**src/rtl/adder_sched_pkg.sv**
```systemverilog
// adder_sched_pkg: shared state encoding, datapath width and id sizing for adder schedulers
package adder_sched_pkg;
    localparam int DATA_W = 64;
    typedef enum logic [1:0] {IDLE = 2'd0, BUSY = 2'd1, DONE = 2'd2} state_e;
    function automatic int id_width(input int n);
        return $clog2(n);
    endfunction
endpackage

```
**src/rtl/rca64.sv**
```systemverilog
// rca64: 64-bit ripple-carry adder, carry propagated bit by bit
module rca64 import adder_sched_pkg::*; (
    input  logic [DATA_W-1:0] a,
    input  logic [DATA_W-1:0] b,
    input  logic              cin,
    output logic [DATA_W-1:0] sum,
    output logic              cout
);
    logic c;
    always_comb begin
        c = cin;
        sum = '0;
        for (int i = 0; i < DATA_W; i++) begin
            sum[i] = a[i] ^ b[i] ^ c;
            c = (a[i] & b[i]) | (c & (a[i] ^ b[i]));
        end
        cout = c;
    end
endmodule

```
**src/rtl/rr_arbiter.sv**
```systemverilog
// rr_arbiter: combinational round-robin pick of the first set request at or above ptr
module rr_arbiter import adder_sched_pkg::*; #(
    parameter int NUM_REQ = 4
) (
    input  logic [NUM_REQ-1:0]               req,
    input  logic [id_width(NUM_REQ)-1:0]     ptr,
    output logic [NUM_REQ-1:0]               grant,
    output logic [id_width(NUM_REQ)-1:0]     idx,
    output logic                             any
);
    localparam int IW = id_width(NUM_REQ);
    logic [IW-1:0] j;
    assign any = |req;
    // Scan from the farthest offset down so the nearest set bit after ptr wins.
    always_comb begin
        j = '0;
        idx = '0;
        for (int k = NUM_REQ - 1; k >= 0; k--) begin
            j = IW'((32'(ptr) + 32'(k)) % NUM_REQ);
            if (req[j]) idx = j;
        end
        grant = any ? NUM_REQ'(1) << idx : '0;
    end
endmodule

```
**src/rtl/adder_rr_sched.sv**
```systemverilog
// adder_rr_sched: one shared 64-bit ripple adder time-multiplexed among round-robin requesters
// Optional ADDER_SCHED_OVF_EN adds the out_ovf signed-overflow result port.
module adder_rr_sched import adder_sched_pkg::*; #(
    parameter int NUM_REQ       = 4,
    parameter int SETTLE_CYCLES = 2
) (
    input  logic                          clk,
    input  logic                          rst_n,
    input  logic [NUM_REQ-1:0]            req_valid,
    input  logic [NUM_REQ*DATA_W-1:0]     req_a,
    input  logic [NUM_REQ*DATA_W-1:0]     req_b,
    input  logic [NUM_REQ-1:0]            req_cin,
    output logic [NUM_REQ-1:0]            req_ready,
    output logic                          out_valid,
    input  logic                          out_ready,
    output logic [DATA_W-1:0]             out_sum,
    output logic                          out_cout,
    output logic [id_width(NUM_REQ)-1:0]  out_id,
`ifdef ADDER_SCHED_OVF_EN
    output logic                          out_ovf,
`endif
    output logic                          busy
);
    localparam int IW = id_width(NUM_REQ);
    localparam int CW = SETTLE_CYCLES > 1 ? $clog2(SETTLE_CYCLES) : 1;
    state_e              state_q, state_d;
    logic [IW-1:0]       ptr_q, ptr_d, gnt_idx;
    logic [CW-1:0]       cnt_q, cnt_d;
    logic [NUM_REQ-1:0]  gnt;
    logic                gnt_any, cin_q, cout_w, accept, capture;
    logic [DATA_W-1:0]   a_q, b_q, sum_w;
    rr_arbiter #(.NUM_REQ(NUM_REQ)) u_arb (
        .req(req_valid), .ptr(ptr_q), .grant(gnt), .idx(gnt_idx), .any(gnt_any)
    );
    rca64 u_rca (.a(a_q), .b(b_q), .cin(cin_q), .sum(sum_w), .cout(cout_w));
    assign accept    = state_q == IDLE && gnt_any;
    assign capture   = state_q == BUSY && cnt_q == '0;
    assign req_ready = accept ? gnt : '0;
    assign out_valid = state_q == DONE;
    assign busy      = state_q != IDLE;
    always_comb begin
        state_d = state_q;
        ptr_d = ptr_q;
        cnt_d = cnt_q;
        case (state_q)
            IDLE: if (gnt_any) begin
                state_d = BUSY;
                ptr_d = gnt_idx == IW'(NUM_REQ - 1) ? '0 : gnt_idx + 1'b1;
                cnt_d = CW'(SETTLE_CYCLES - 1);
            end
            BUSY: if (capture) state_d = DONE; else cnt_d = cnt_q - 1'b1;
            DONE: if (out_ready) state_d = IDLE;
            default: state_d = IDLE;
        endcase
    end
    always_ff @(posedge clk) begin
        if (!rst_n) begin
            state_q  <= IDLE;
            ptr_q    <= '0;
            cnt_q    <= '0;
            a_q      <= '0;
            b_q      <= '0;
            cin_q    <= 1'b0;
            out_id   <= '0;
            out_sum  <= '0;
            out_cout <= 1'b0;
`ifdef ADDER_SCHED_OVF_EN
            out_ovf  <= 1'b0;
`endif
        end else begin
            state_q <= state_d;
            ptr_q   <= ptr_d;
            cnt_q   <= cnt_d;
            if (accept) begin
                a_q    <= req_a[DATA_W*gnt_idx +: DATA_W];
                b_q    <= req_b[DATA_W*gnt_idx +: DATA_W];
                cin_q  <= req_cin[gnt_idx];
                out_id <= gnt_idx;
            end
            // Operands have been stable for SETTLE_CYCLES, so the ripple has resolved.
            if (capture) begin
                out_sum  <= sum_w;
                out_cout <= cout_w;
`ifdef ADDER_SCHED_OVF_EN
                out_ovf  <= (a_q[DATA_W-1] == b_q[DATA_W-1]) && (sum_w[DATA_W-1] != a_q[DATA_W-1]);
`endif
            end
        end
    end
endmodule

```
**config.mk**
```make
export PLATFORM = asap7
export DESIGN_NAME = adder_rr_sched
export DESIGN_NICKNAME = d
export VERILOG_FILES = /design/src/rtl/adder_sched_pkg.sv /design/src/rtl/rca64.sv /design/src/rtl/rr_arbiter.sv /design/src/rtl/adder_rr_sched.sv
export SDC_FILE = /design/constraint.sdc
export NUM_CORES = 1
export LEC_CHECK = 0
export BUFFER_PORTS_ARGS = -buffer_cell BUFx2_ASAP7_75t_R
export CORE_MARGIN = 2
export CORE_UTILIZATION = 46
export CORNER = TC
export CTS_BUF_LIST = BUFx4_ASAP7_75t_R BUFx8_ASAP7_75t_R BUFx16f_ASAP7_75t_R
export CTS_CLUSTER_DIAMETER = 5
export CTS_CLUSTER_SIZE = 14
export DETAILED_ROUTE_END_ITERATION = 10
export PLACE_DENSITY = 0.87
export SYNTH_ARGS = -nofsm -noshare
export SYNTH_HDL_FRONTEND = slang
export SYNTH_SLANG_ARGS = --single-unit
```
**constraint.sdc**
```tcl
# times in ps, capacitances in fF
create_clock -name clk -period 2540 [get_ports clk]
set_clock_uncertainty 5 [all_clocks]
set_input_delay 508 -clock clk [delete_from_list [all_inputs] [get_ports clk]]
set_output_delay 508 -clock clk [all_outputs]
set_load 5 [all_outputs]
```
==> impl_metrics.sql, run 1 <==
INSERT INTO impl_metrics (metric_group, metric, value, unit) VALUES
('sta', 'holdWs', '78.2', 'ps'),
('sta', 'layout_setup_ws', '-239', 'ps'),
('worst_setup_path', 'critPathArrivalTime', '2865', 'ps'),
('final_layout', 'areaGrowthSynthToFinish', '24.4', '%'),
('logic_synthesis', 'avgSynthCellArea', '0.114', 'sq um'),
('placement', 'finalWeightedCongestion', '0.630', ''),
('floorplan', 'placement_rows', '75', ''),
('outcome', 'result_of_the_run', 'finished with violations', ''),
('sta', 'final-setup-viol-count', '7', ''),
('floorplan', 'floorplan.die.width', '24.5', 'microns'),
('detailed_routing', 'drc', '0', ''),
('logic_synthesis', 'synthesis.area', '194', 'sq um'),
('pwr', 'worst_vdd_drop', '0.934', 'mV'),
('worst_setup_path', 'max_stage_delay', '55', 'ps'),
('clocking', 'cts_num_sinks', '201', ''),
('sta', 'final.period_utilization', '109', '%'),
('logic_synthesis', 'yosysUniqueCellTypes', '29', ''),
('placement', 'hpwl', '6200', 'microns'),
('logic_synthesis', 'yosysTopAreaCellShare', '30.2', '%'),
('clocking', 'postCtsHoldBufs', '0', ''),
('detailed_routing', 'routed-via-count', '18500', ''),
('global_routing', 'grt_first_pass_wirelength', '10600', 'microns'),
('placement', 'io_buffer_count', '595', ''),
('worst_setup_path', 'critical_path_required', '2626', 'ps'),
('sta', 'final_max_slew_viol_count', '21', ''),
('final_layout', 'post_route_cells_drive_above_1_share', '48.3', '%'),
('logic_synthesis', 'synth.most_common_cell', 'INVx1', ''),
('worst_setup_path', 'path_class', 'register to register', ''),
('global_routing', 'number_of_global_route_vias_before_repair', '16900', ''),
('sta', 'worst_slew_margin_rel', '-4.07', '%'),
('min_path', 'min-delay-path-class', 'register to register', ''),
('sta', 'hold_viol', '0', ''),
('floorplan', 'design.die.area', '602', 'sq um'),
('pwr', 'leakage_power_total', '210', 'nW'),
('clocking', 'cts_tree', 'done', ''),
('final_layout', 'sequential_cell_area', '58.6', 'sq um'),
('sta', 'worst_pin_slew', '333', 'ps'),
('logic_synthesis', 'yosysTopAreaCell', 'DFFHQNx1', ''),
('detailed_routing', 'wl_per_cell', '3.22', 'microns'),
('flow_run', 'cap_viol_max_count', '0', ''),
('sta', 'finalCriticalPeriod', '2779', 'ps'),
('clocking', 'htree_num_levels', '1', ''),
('global_routing', 'overflow', '0', ''),
('clocking', 'clock_latency', '105', 'ps'),
('floorplan', 'floorplan.die.height', '24.5', 'microns'),
('clocking', 'clkTransAtPathRegs', '16', 'ps'),
('logic_synthesis', 'post_synth_most_frequent_cells', '331 x INVx1, 235 x AO21x1, 213 x AND2x2', ''),
('logic_synthesis', 'synth_async_sr_flop_share', '0', '%'),
('floorplan', 'floorplan.initialDensity', '46.8', '%'),
('logic_synthesis', 'syn-instance-count', '1700', ''),
('sta', 'setup_repair_after_global_routing_missed_its_margin', 'yes', ''),
('worst_setup_path', 'critPathLaunchType', 'register', ''),
('logic_synthesis', 'synth.net_count', '2287', ''),
('clocking', 'cts.path.max_buffers', '3', ''),
('sta', 'finalSetupTns', '-1034', 'ps'),
('floorplan', 'core', '414', 'sq um'),
('clocking', 'cts_buffers', '30', ''),
('pwr', 'power-per-cell-area', '1800', 'nW/um^2'),
('global_routing', 'gr-usage-all-layers', '14.3', '%'),
('worst_setup_path', 'crit_path_max_fanout', '2', ''),
('detailed_routing', 'drt_pre_antenna_iters', '4', ''),
('logic_synthesis', 'yosysWarnings', '1', ''),
('outcome', 'failed_checks', 'max-slew violations, negative setup slack', ''),
('sta', 'clock.fmax', '360', 'MHz'),
('final_layout', 'antenna-diode-count', '0', ''),
('logic_synthesis', 'synth_seq_cells', '201', ''),
('detailed_routing', 'route.antenna.remaining_nets', '0', ''),
('detailed_routing', 'via_per_inst', '7.85', ''),
('clocking', 'cts_root_buffer', 'BUFx4', ''),
('worst_setup_path', 'worst_setup_path_end_kind', 'register', ''),
('detailed_routing', 'drt_wl_total', '7610', 'microns'),
('logic_synthesis', 'dominant_cells_by_area_after_synthesis', 'DFFHQNx1 30%, AO21x1 11%, AND2x2 9.6%', ''),
('worst_setup_path', 'worst_path_max_delay_cell', 'DFFHQNx1', ''),
('final_layout', 'multi_input_area', '108', 'sq um'),
('detailed_routing', 'drtIter0Drc', '638', ''),
('final_layout', 'filler_cell_count', '2177', ''),
('floorplan', 'ios', '596', ''),
('final_layout', 'design.final.nets', '2776', ''),
('global_routing', 'grt_max_degree', '178', ''),
('logic_synthesis', 'synth_flop_cell', 'DFFHQNx1', ''),
('logic_synthesis', 'portion_of_the_post_synthesis_area_used_by_sequential_elements', '30.2', '%');
[per-layer routing]
layer / vias to the layer above / track usage (%) / wire (microns)
M1: 6685 / - / -
M2: 9553 / 27.9 / 2290
M3: 1831 / 25.0 / 3140
M4: 480 / 8.50 / 1290
M5: 0 / 9.84 / 895
M6: 0 / 0 / 0
M7: - / 0 / 0
[worst paths after layout]
path / depth (start not counted) / to / slack [ps] / from
setup / recovery: 130 / out_sum[63] / -239 / a_q[0]
hold / removal: 3 / out_id[1] / 78 / out_id[1]
setup reg to reg: 130 / out_sum[63] / -239 / a_q[0]
hold reg to reg: 3 / out_id[1] / 78 / out_id[1]
[critical path: cells and delay by family (launching register included)]
kind | cells | cell delay, ps
adders and majority gates | 64 | 1511
buffers and inverters | 65 | 1158
DFF | 1 | 55
AOI/OAI and AO/OA | 1 | 26
[sequential cells by signal, indices dropped and copies added (netlist names)]
signal	flops
cin_q	1
a_q	64
b_q	64
out_id	2
out_sum	64
state_q	2
cnt_q	1
out_cout	1
ptr_q	2
[final cells by class]
| cell class | count | area share [%] |
|---|---|---|
| Clock inverter | 18 | 1.02 |
| Sequential cell | 201 | 24.3 |
| Timing Repair Buffer | 619 | 19.2 |
| Tap cell | 150 | 1.81 |
| Clock buffer | 37 | 2.87 |
| Inverter | 331 | 6.02 |
| Multi-Input combinational cell | 1006 | 44.8 |
[layout by cell type, fill, tap and decap left out, types with 3 or more instances in the layout]
| cell type | Yosys | final |
|---|---|---|
| BUFx4 | 0 | 5 |
| AND4x1 | 100 | 100 |
| OA21x2 | 51 | 51 |
| AND2x2 | 213 | 213 |
| DFFHQNx1 | 201 | 200 |
| FAx1 | 64 | 64 |
| INVx3 | 0 | 3 |
| AO221x1 | 29 | 29 |
| AO21x1 | 235 | 235 |
| OR4x1 | 91 | 91 |
| OA211x2 | 67 | 67 |
| INVx2 | 0 | 7 |
| BUFx2 | 134 | 594 |
| INVx1 | 331 | 329 |
| AO222x2 | 54 | 54 |
| BUFx3 | 14 | 19 |
| AND3x1 | 38 | 38 |
| NAND2x1 | 3 | 3 |
| INVx5 | 0 | 4 |
| BUFx16f | 0 | 5 |
| OR3x1 | 48 | 48 |
| BUFx8 | 0 | 28 |
| CKINVDCx5p33 | 0 | 3 |
[cell families after synthesis]
logic type | after synthesis | synth area share, %
adder cells (fa/ha/maj) | 64 | 6.74
XOR/XNOR | 1 | 0.0827
AO/OA/AOI/OAI | 443 | 24.9
AND/OR/NAND/NOR | 498 | 24.0
flip-flops | 201 | 30.2
buffers and inverters | 493 | 14.1
[report_power, final]
part           internal (mW)  total [mW]  switching [mW]
clock network         0.0567       0.100          0.0436
registers              0.126       0.131         0.00561
logic                 0.0896       0.202           0.113
[per-stage QoR]
stage               worst slack (ps)  cell area [sq um]  instances  utilization (%)  total power, mW
floorplan                      -45.8                194       1700                -            0.295
global placement                -197                231       2305             55.8            0.331
detailed placement              -241                231       2305             55.8            0.334
CTS                             -252                241       2361             58.1            0.432
global route                    -410                241       2362             58.2            0.446
finish                          -239                241       2362             58.2            0.434
[what timing repair did]
item	in CTS	in global routing
setup endpoints to repair	8	11
resized for setup	1	0
setup buffers	1	0
Power figures use the tool's default switching activity.
==> run 2, diff against run 1 <==
--- a/config.mk
+++ b/config.mk
@@ -7,13 +7,13 @@
 export LEC_CHECK = 0
 export BUFFER_PORTS_ARGS = -buffer_cell BUFx2_ASAP7_75t_R
 export CORE_MARGIN = 2
-export CORE_UTILIZATION = 46
+export CORE_UTILIZATION = 35
 export CORNER = TC
 export CTS_BUF_LIST = BUFx4_ASAP7_75t_R BUFx8_ASAP7_75t_R BUFx16f_ASAP7_75t_R
 export CTS_CLUSTER_DIAMETER = 5
 export CTS_CLUSTER_SIZE = 14
 export DETAILED_ROUTE_END_ITERATION = 10
-export PLACE_DENSITY = 0.87
+export PLACE_DENSITY = 0.71
 export SYNTH_ARGS = -nofsm -noshare
 export SYNTH_HDL_FRONTEND = slang
 export SYNTH_SLANG_ARGS = --single-unit
==> impl_metrics.sql, run 2 (same netlist as run 1, synthesis figures left out) <==
INSERT INTO impl_metrics (metric_group, metric, value, unit) VALUES
('placement', 'pre_cts_slack', '-260', 'ps'),
('flow_run', 'cap_viol_max_count', '0', ''),
('final_layout', 'biggestRegsByFlops', 'a_q (64), b_q (64), out_sum (64)', ''),
('min_path', 'min_from', 'out_id[0]', ''),
('floorplan', 'floorplan.die.height', '27.5', 'microns'),
('detailed_routing', 'drt_wl_total', '7980', 'microns'),
('final_layout', 'fin_cells', '2395', ''),
('global_routing', 'grt_use_m4', '7.01', '%'),
('global_routing', 'overflow', '0', ''),
('final_layout', 'areaGrowthSynthToFinish', '28.2', '%'),
('floorplan', 'floorplan.die.width', '27.5', 'microns'),
('sta', 'layout_setup_ws', '-240', 'ps'),
('detailed_routing', 'wl_per_cell', '3.33', 'microns'),
('sta', 'final-setup-viol-count', '7', ''),
('final_layout', 'post_route_cells_drive_above_1_share', '48.5', '%'),
('sta', 'finalCriticalPeriod', '2780', 'ps'),
('min_path', 'worstHoldPathCells', '3', ''),
('floorplan', 'ios', '596', ''),
('worst_setup_path', 'critPathArrivalTime', '2849', 'ps'),
('sta', 'final_max_slew_viol_count', '0', ''),
('pwr', 'pwr-share-comb', '40.7', '%'),
('sta', 'worst_pin_slew', '313', 'ps'),
('worst_setup_path', 'critical_path.reg2reg.startpoint', 'a_q[0]', ''),
('detailed_routing', 'via_per_inst', '7.64', ''),
('final_layout', 'final_common_cell', 'BUFx2', ''),
('detailed_routing', 'route.antenna.remaining_nets', '0', ''),
('placement', 'hpwl', '6440', 'microns'),
('floorplan', 'placement_rows', '86', ''),
('clocking', 'cts_tree', 'done', ''),
('final_layout', 'design.final.nets', '2784', ''),
('pwr', 'power-per-cell-area', '2010', 'nW/um^2'),
('clocking', 'htree_num_levels', '2', ''),
('sta', 'finalSetupTns', '-1030', 'ps'),
('worst_setup_path', 'r2r_setup_slack', '-240', 'ps'),
('worst_setup_path', 'worst_setup_path_end_kind', 'register', ''),
('sta', 'worst_slew_margin_rel', '2.34', '%'),
('pwr', 'worst_vdd_drop', '0.582', 'mV'),
('sta', 'clock.fmax', '360', 'MHz'),
('clocking', 'cts_root_buffer', 'BUFx8', ''),
('worst_setup_path', 'crit_path_max_fanout', '2', ''),
('global_routing', 'grtUsagem2', '23.8', '%'),
('pwr', 'power.share.sequential', '26.5', '%'),
('pwr', 'power.switching', '0.175', 'mW'),
('global_routing', 'busiest_layer', 'M2', ''),
('worst_setup_path', 'critical_path_required', '2609', 'ps'),
('final_layout', 'final_cell_area', '249', 'sq um'),
('clocking', 'cts_num_sinks', '201', ''),
('clocking', 'clkTransAtPathRegs', '11', 'ps'),
('sta', 'setup_repair_after_global_routing_missed_its_margin', 'yes', ''),
('pwr', 'pwr-share-clk', '32.8', '%'),
('global_routing', 'grt_first_pass_wirelength', '11000', 'microns'),
('min_path', 'min-delay-path-class', 'register to register', ''),
('clocking', 'cts.path.max_buffers', '3', ''),
('global_routing', 'grt_max_degree', '161', ''),
('worst_setup_path', 'path_class', 'register to register', ''),
('global_routing', 'gr-usage-all-layers', '12.1', '%'),
('worst_setup_path', 'worst_setup_path_startpoint', 'a_q[0]', ''),
('detailed_routing', 'routed-via-count', '18300', ''),
('worst_setup_path', 'worst_path_max_delay_cell', 'DFFHQNx1', ''),
('global_routing', 'use_m3', '21.3', '%'),
('worst_setup_path', 'r2r.worst_path.cells', '130', ''),
('detailed_routing', 'drc', '0', ''),
('worst_setup_path', 'critPathLaunchType', 'register', ''),
('pwr', 'p_int', '0.323', 'mW'),
('floorplan', 'design.die.area', '758', 'sq um'),
('global_routing', 'number_of_global_route_vias_before_repair', '16700', ''),
('final_layout', 'antenna-diode-count', '0', ''),
('sta', 'final.period_utilization', '109', '%'),
('worst_setup_path', 'max_stage_delay', '53', 'ps'),
('outcome', 'failed_checks', 'negative setup slack', ''),
('placement', 'dp.cells', '2328', ''),
('floorplan', 'floorplan.initialDensity', '35.6', '%'),
('sta', 'hold_viol', '0', ''),
('clocking', 'clock_latency', '92', 'ps'),
('outcome', 'result_of_the_run', 'finished with violations', ''),
('floorplan', 'core', '544', 'sq um'),
('pwr', 'leakage_power_total', '221', 'nW'),
('detailed_routing', 'drt_pre_antenna_iters', '4', ''),
('placement', 'io_buffer_count', '595', ''),
('placement', 'finalWeightedCongestion', '0.610', ''),
('clocking', 'cts_buffers', '35', ''),
('final_layout', 'layout_common_cells', '594 x BUFx2, 329 x INVx1, 235 x AO21x1', ''),
('placement', 'placed_cell_area', '232', 'sq um'),
('pwr', 'sw_frac_of_total', '35.2', '%'),
('detailed_routing', 'drtIter0Drc', '646', '');
run 2: area by class of cell:
class,count,area (sq um)
Clock buffer,43,12.3
Clock inverter,20,3.31
Fill cell,2747,296
Inverter,331,14.5
Multi-Input combinational cell,1006,108
Sequential cell,201,58.6
Tap cell,172,5.02
Timing Repair Buffer,622,46.8
run 2: timing repair:
item | 4_1_cts | 5_1_grt
hold endpoints to repair | 0 | 0
endpoints found under the setup margin | 8 | 11
hold buffers | 0 | 0
setup buffers | 1 | 1
gates resized for setup | 0 | 1
run 2: worst max-delay path, delay by kind of cell, from the launching register on:
kind | cells | cell delay [ps]
fa+ha+maj | 64 | 1511
compound gates | 1 | 26
buf+inv | 65 | 1156
flops | 1 | 53
run 2: worst paths after layout:
kind,endpoint
setup / recovery,out_sum[63]
hold / removal,out_id[0]
setup reg to reg,out_sum[63]
hold reg to reg,out_id[0]
run 2: power by group through the flow:
| stage | sequential (mW) | clock, mW | combinational [mW] |
|---|---|---|---|
| after detailed placement | 0.135 | 0 | 0.200 |
| after global placement | 0.134 | 0 | 0.199 |
| after CTS | 0.132 | 0.164 | 0.201 |
| final | 0.132 | 0.163 | 0.203 |
| after global routing | 0.133 | 0.168 | 0.212 |
| after floorplan | 0.134 | 0 | 0.161 |
run 2: routing by layer:
metal  wire length (microns)  vias to the layer above
M7                         0                        -
M3                      3320                     1596
M5                       885                        4
M6                         0                        0
M2                      2640                     9500
M4                      1120                      483
M1                         -                     6705
run 2: through the flow:
step	power, mW	hold WS [ps]	utilization (%)
3_5_place_dp	0.335	78.0	42.6
4_1_cts	0.497	79.0	45.5
3_3_place_gp	0.333	76.9	42.6
5_1_grt	0.513	82.7	45.7
6_report	0.499	79.6	45.7
2_1_floorplan	0.295	65.0	-
==> run 3, diff against run 2 <==
--- a/config.mk
+++ b/config.mk
@@ -13,6 +13,7 @@
 export CTS_CLUSTER_DIAMETER = 5
 export CTS_CLUSTER_SIZE = 14
 export DETAILED_ROUTE_END_ITERATION = 10
+export MAX_ROUTING_LAYER = M5
 export PLACE_DENSITY = 0.71
 export SYNTH_ARGS = -nofsm -noshare
 export SYNTH_HDL_FRONTEND = slang
==> impl_metrics.sql, run 3 (same netlist as run 1, synthesis figures left out) <==
INSERT INTO impl_metrics (metric_group, metric, value, unit) VALUES
('outcome', 'result_of_the_run', 'finished with violations', ''),
('outcome', 'failed_checks', 'negative setup slack', ''),
('pwr', 'pwr-share-comb', '40.7', '%'),
('sta', 'worst_pin_slew', '261', 'ps'),
('clocking', 'cts_tree', 'done', ''),
('pwr', 'power.switching', '0.176', 'mW'),
('floorplan', 'core', '544', 'sq um'),
('global_routing', 'gr-usage-all-layers', '15.7', '%'),
('worst_setup_path', 'critPathLaunchType', 'register', ''),
('detailed_routing', 'drt_pre_antenna_iters', '6', ''),
('worst_setup_path', 'r2r.worst_path.cells', '130', ''),
('final_layout', 'filler_cell_count', '2822', ''),
('sta', 'setup_repair_after_global_routing_missed_its_margin', 'yes', ''),
('sta', 'final.period_utilization', '110', '%'),
('pwr', 'power-per-cell-area', '2020', 'nW/um^2'),
('sta', 'worst_slew_margin_rel', '18.3', '%'),
('sta', 'holdWs', '78.6', 'ps'),
('global_routing', 'overflow', '0', ''),
('global_routing', 'use_m3', '22.5', '%'),
('sta', 'final_max_slew_viol_count', '0', ''),
('sta', 'hold_viol', '0', ''),
('pwr', 'sw_frac_of_total', '35.2', '%'),
('clocking', 'cts_buffers', '36', ''),
('pwr', 'pwr-share-clk', '32.9', '%'),
('final_layout', 'final_common_cell', 'BUFx2', ''),
('floorplan', 'floorplan.initialDensity', '35.6', '%'),
('final_layout', 'biggestRegsByFlops', 'a_q (64), b_q (64), out_sum (64)', ''),
('detailed_routing', 'drc', '0', ''),
('global_routing', 'busiest_layer', 'M2', ''),
('global_routing', 'grt_use_m4', '5.16', '%'),
('detailed_routing', 'via_per_inst', '7.72', ''),
('clocking', 'cts_root_buffer', 'BUFx8', ''),
('pwr', 'leakage_power_total', '221', 'nW'),
('floorplan', 'placement_rows', '86', ''),
('clocking', 'clkTransAtPathRegs', '12', 'ps'),
('pwr', 'power.share.sequential', '26.5', '%'),
('worst_setup_path', 'worst_setup_path_end_kind', 'register', ''),
('floorplan', 'floorplan.die.height', '27.5', 'microns'),
('clocking', 'cts.path.max_buffers', '3', ''),
('sta', 'clock.fmax', '360', 'MHz'),
('global_routing', 'grtUsagem2', '25.6', '%'),
('floorplan', 'ios', '596', ''),
('detailed_routing', 'routed-via-count', '18500', ''),
('clocking', 'cts_num_sinks', '201', ''),
('clocking', 'postCtsHoldBufs', '0', ''),
('detailed_routing', 'wl_per_cell', '3.35', 'microns'),
('clocking', 'htree_num_levels', '2', ''),
('pwr', 'p_int', '0.324', 'mW'),
('min_path', 'worstHoldPathCells', '3', ''),
('worst_setup_path', 'worst_path_max_delay_cell', 'DFFHQNx1', ''),
('worst_setup_path', 'path_class', 'register to register', ''),
('final_layout', 'design.final.nets', '2784', ''),
('placement', 'io_buffer_count', '595', ''),
('worst_setup_path', 'critical_path_required', '2607', 'ps'),
('global_routing', 'grt_max_degree', '161', ''),
('worst_setup_path', 'crit_path_max_fanout', '2', ''),
('placement', 'finalWeightedCongestion', '0.680', ''),
('detailed_routing', 'drtIter0Drc', '639', ''),
('final_layout', 'post_route_cells_drive_above_1_share', '48.6', '%'),
('detailed_routing', 'drt_wl_total', '8040', 'microns'),
('pwr', 'totalPowerFinal', '0.500', 'mW'),
('global_routing', 'grt_first_pass_wirelength', '11000', 'microns'),
('placement', 'hpwl', '6440', 'microns'),
('pwr', 'worst_vdd_drop', '0.520', 'mV'),
('final_layout', 'layout_common_cells', '594 x BUFx2, 329 x INVx1, 235 x AO21x1', ''),
('detailed_routing', 'route.antenna.remaining_nets', '0', ''),
('final_layout', 'areaGrowthSynthToFinish', '27.9', '%'),
('global_routing', 'number_of_global_route_vias_before_repair', '16900', ''),
('final_layout', 'antenna-diode-count', '0', ''),
('sta', 'final-setup-viol-count', '7', ''),
('clocking', 'clock_latency', '91', 'ps'),
('sta', 'finalCriticalPeriod', '2782', 'ps'),
('worst_setup_path', 'max_stage_delay', '53', 'ps'),
('floorplan', 'floorplan.die.width', '27.5', 'microns'),
('min_path', 'min-delay-path-class', 'register to register', ''),
('sta', 'layout_setup_ws', '-242', 'ps'),
('worst_setup_path', 'critPathArrivalTime', '2849', 'ps'),
('flow_run', 'cap_viol_max_count', '0', ''),
('floorplan', 'design.die.area', '758', 'sq um'),
('worst_setup_path', 'r2r_setup_slack', '-242', 'ps');
## run 3: per-layer routing
| metal | routed length [microns] | vias to the layer above |
|---|---|---|
| M1 | - | 6708 |
| M3 | 3480 | 1615 |
| M6 | 0 | 0 |
| M2 | 2810 | 9757 |
| M5 | 741 | 0 |
| M4 | 997 | 425 |
| M7 | 0 | - |
## run 3: cell type report
type | instances | area (sq um) | area share (%)
timing repair buffer | 621 | 46.7 | 18.8
clock buffer | 44 | 12.4 | 4.98
tap | 172 | 5.02 | 2.02
multi-input combinational | 1006 | 108 | 43.6
clock inverter | 22 | 2.86 | 1.15
inverter | 331 | 14.5 | 5.85
sequential | 201 | 58.6 | 23.6
## run 3: what timing repair did
| item | in CTS | in global routing |
|---|---|---|
| pin swaps | 0 | 0 |
| resized for setup | 1 | 0 |
| setup buffers | 0 | 1 |
| endpoints found under the setup margin | 8 | 11 |
| gates cloned | 0 | 0 |
## run 3: power by group through the flow
stage                     Combinational (mW)  Sequential, mW  Clock, mW
after CTS                              0.201           0.132      0.165
final                                  0.203           0.132      0.164
after global placement                 0.199           0.134          0
after floorplan                        0.161           0.134          0
after detailed placement               0.201           0.135          0
after global routing                   0.212           0.133      0.169
## run 3: final timing paths
check                                from          end
worst max-delay path               a_q[0]  out_sum[63]
worst min-delay path            out_id[1]    out_id[1]
worst max register to register     a_q[0]  out_sum[63]
worst min register to register  out_id[1]    out_id[1]
## run 3: critical path, delay by kind of cell, from the launching register on
kind | cells | cell delay [ps]
AOI/OAI and AO/OA | 1 | 26
adders and majority gates | 64 | 1512
DFF | 1 | 53
buffers and inverters | 65 | 1157
## run 3: through the flow
step	setup TNS, ps	worst slack, ps	utilization (%)	cell area, sq um	std cells
after floorplan	-73.6	-45.8	-	194	1700
after global placement	-939	-226	42.6	232	2328
after detailed placement	-1142	-255	42.6	232	2328
after CTS	-1234	-267	45.4	247	2394
after global routing	-2656	-427	45.6	248	2397
final	-1049	-242	45.6	248	2397
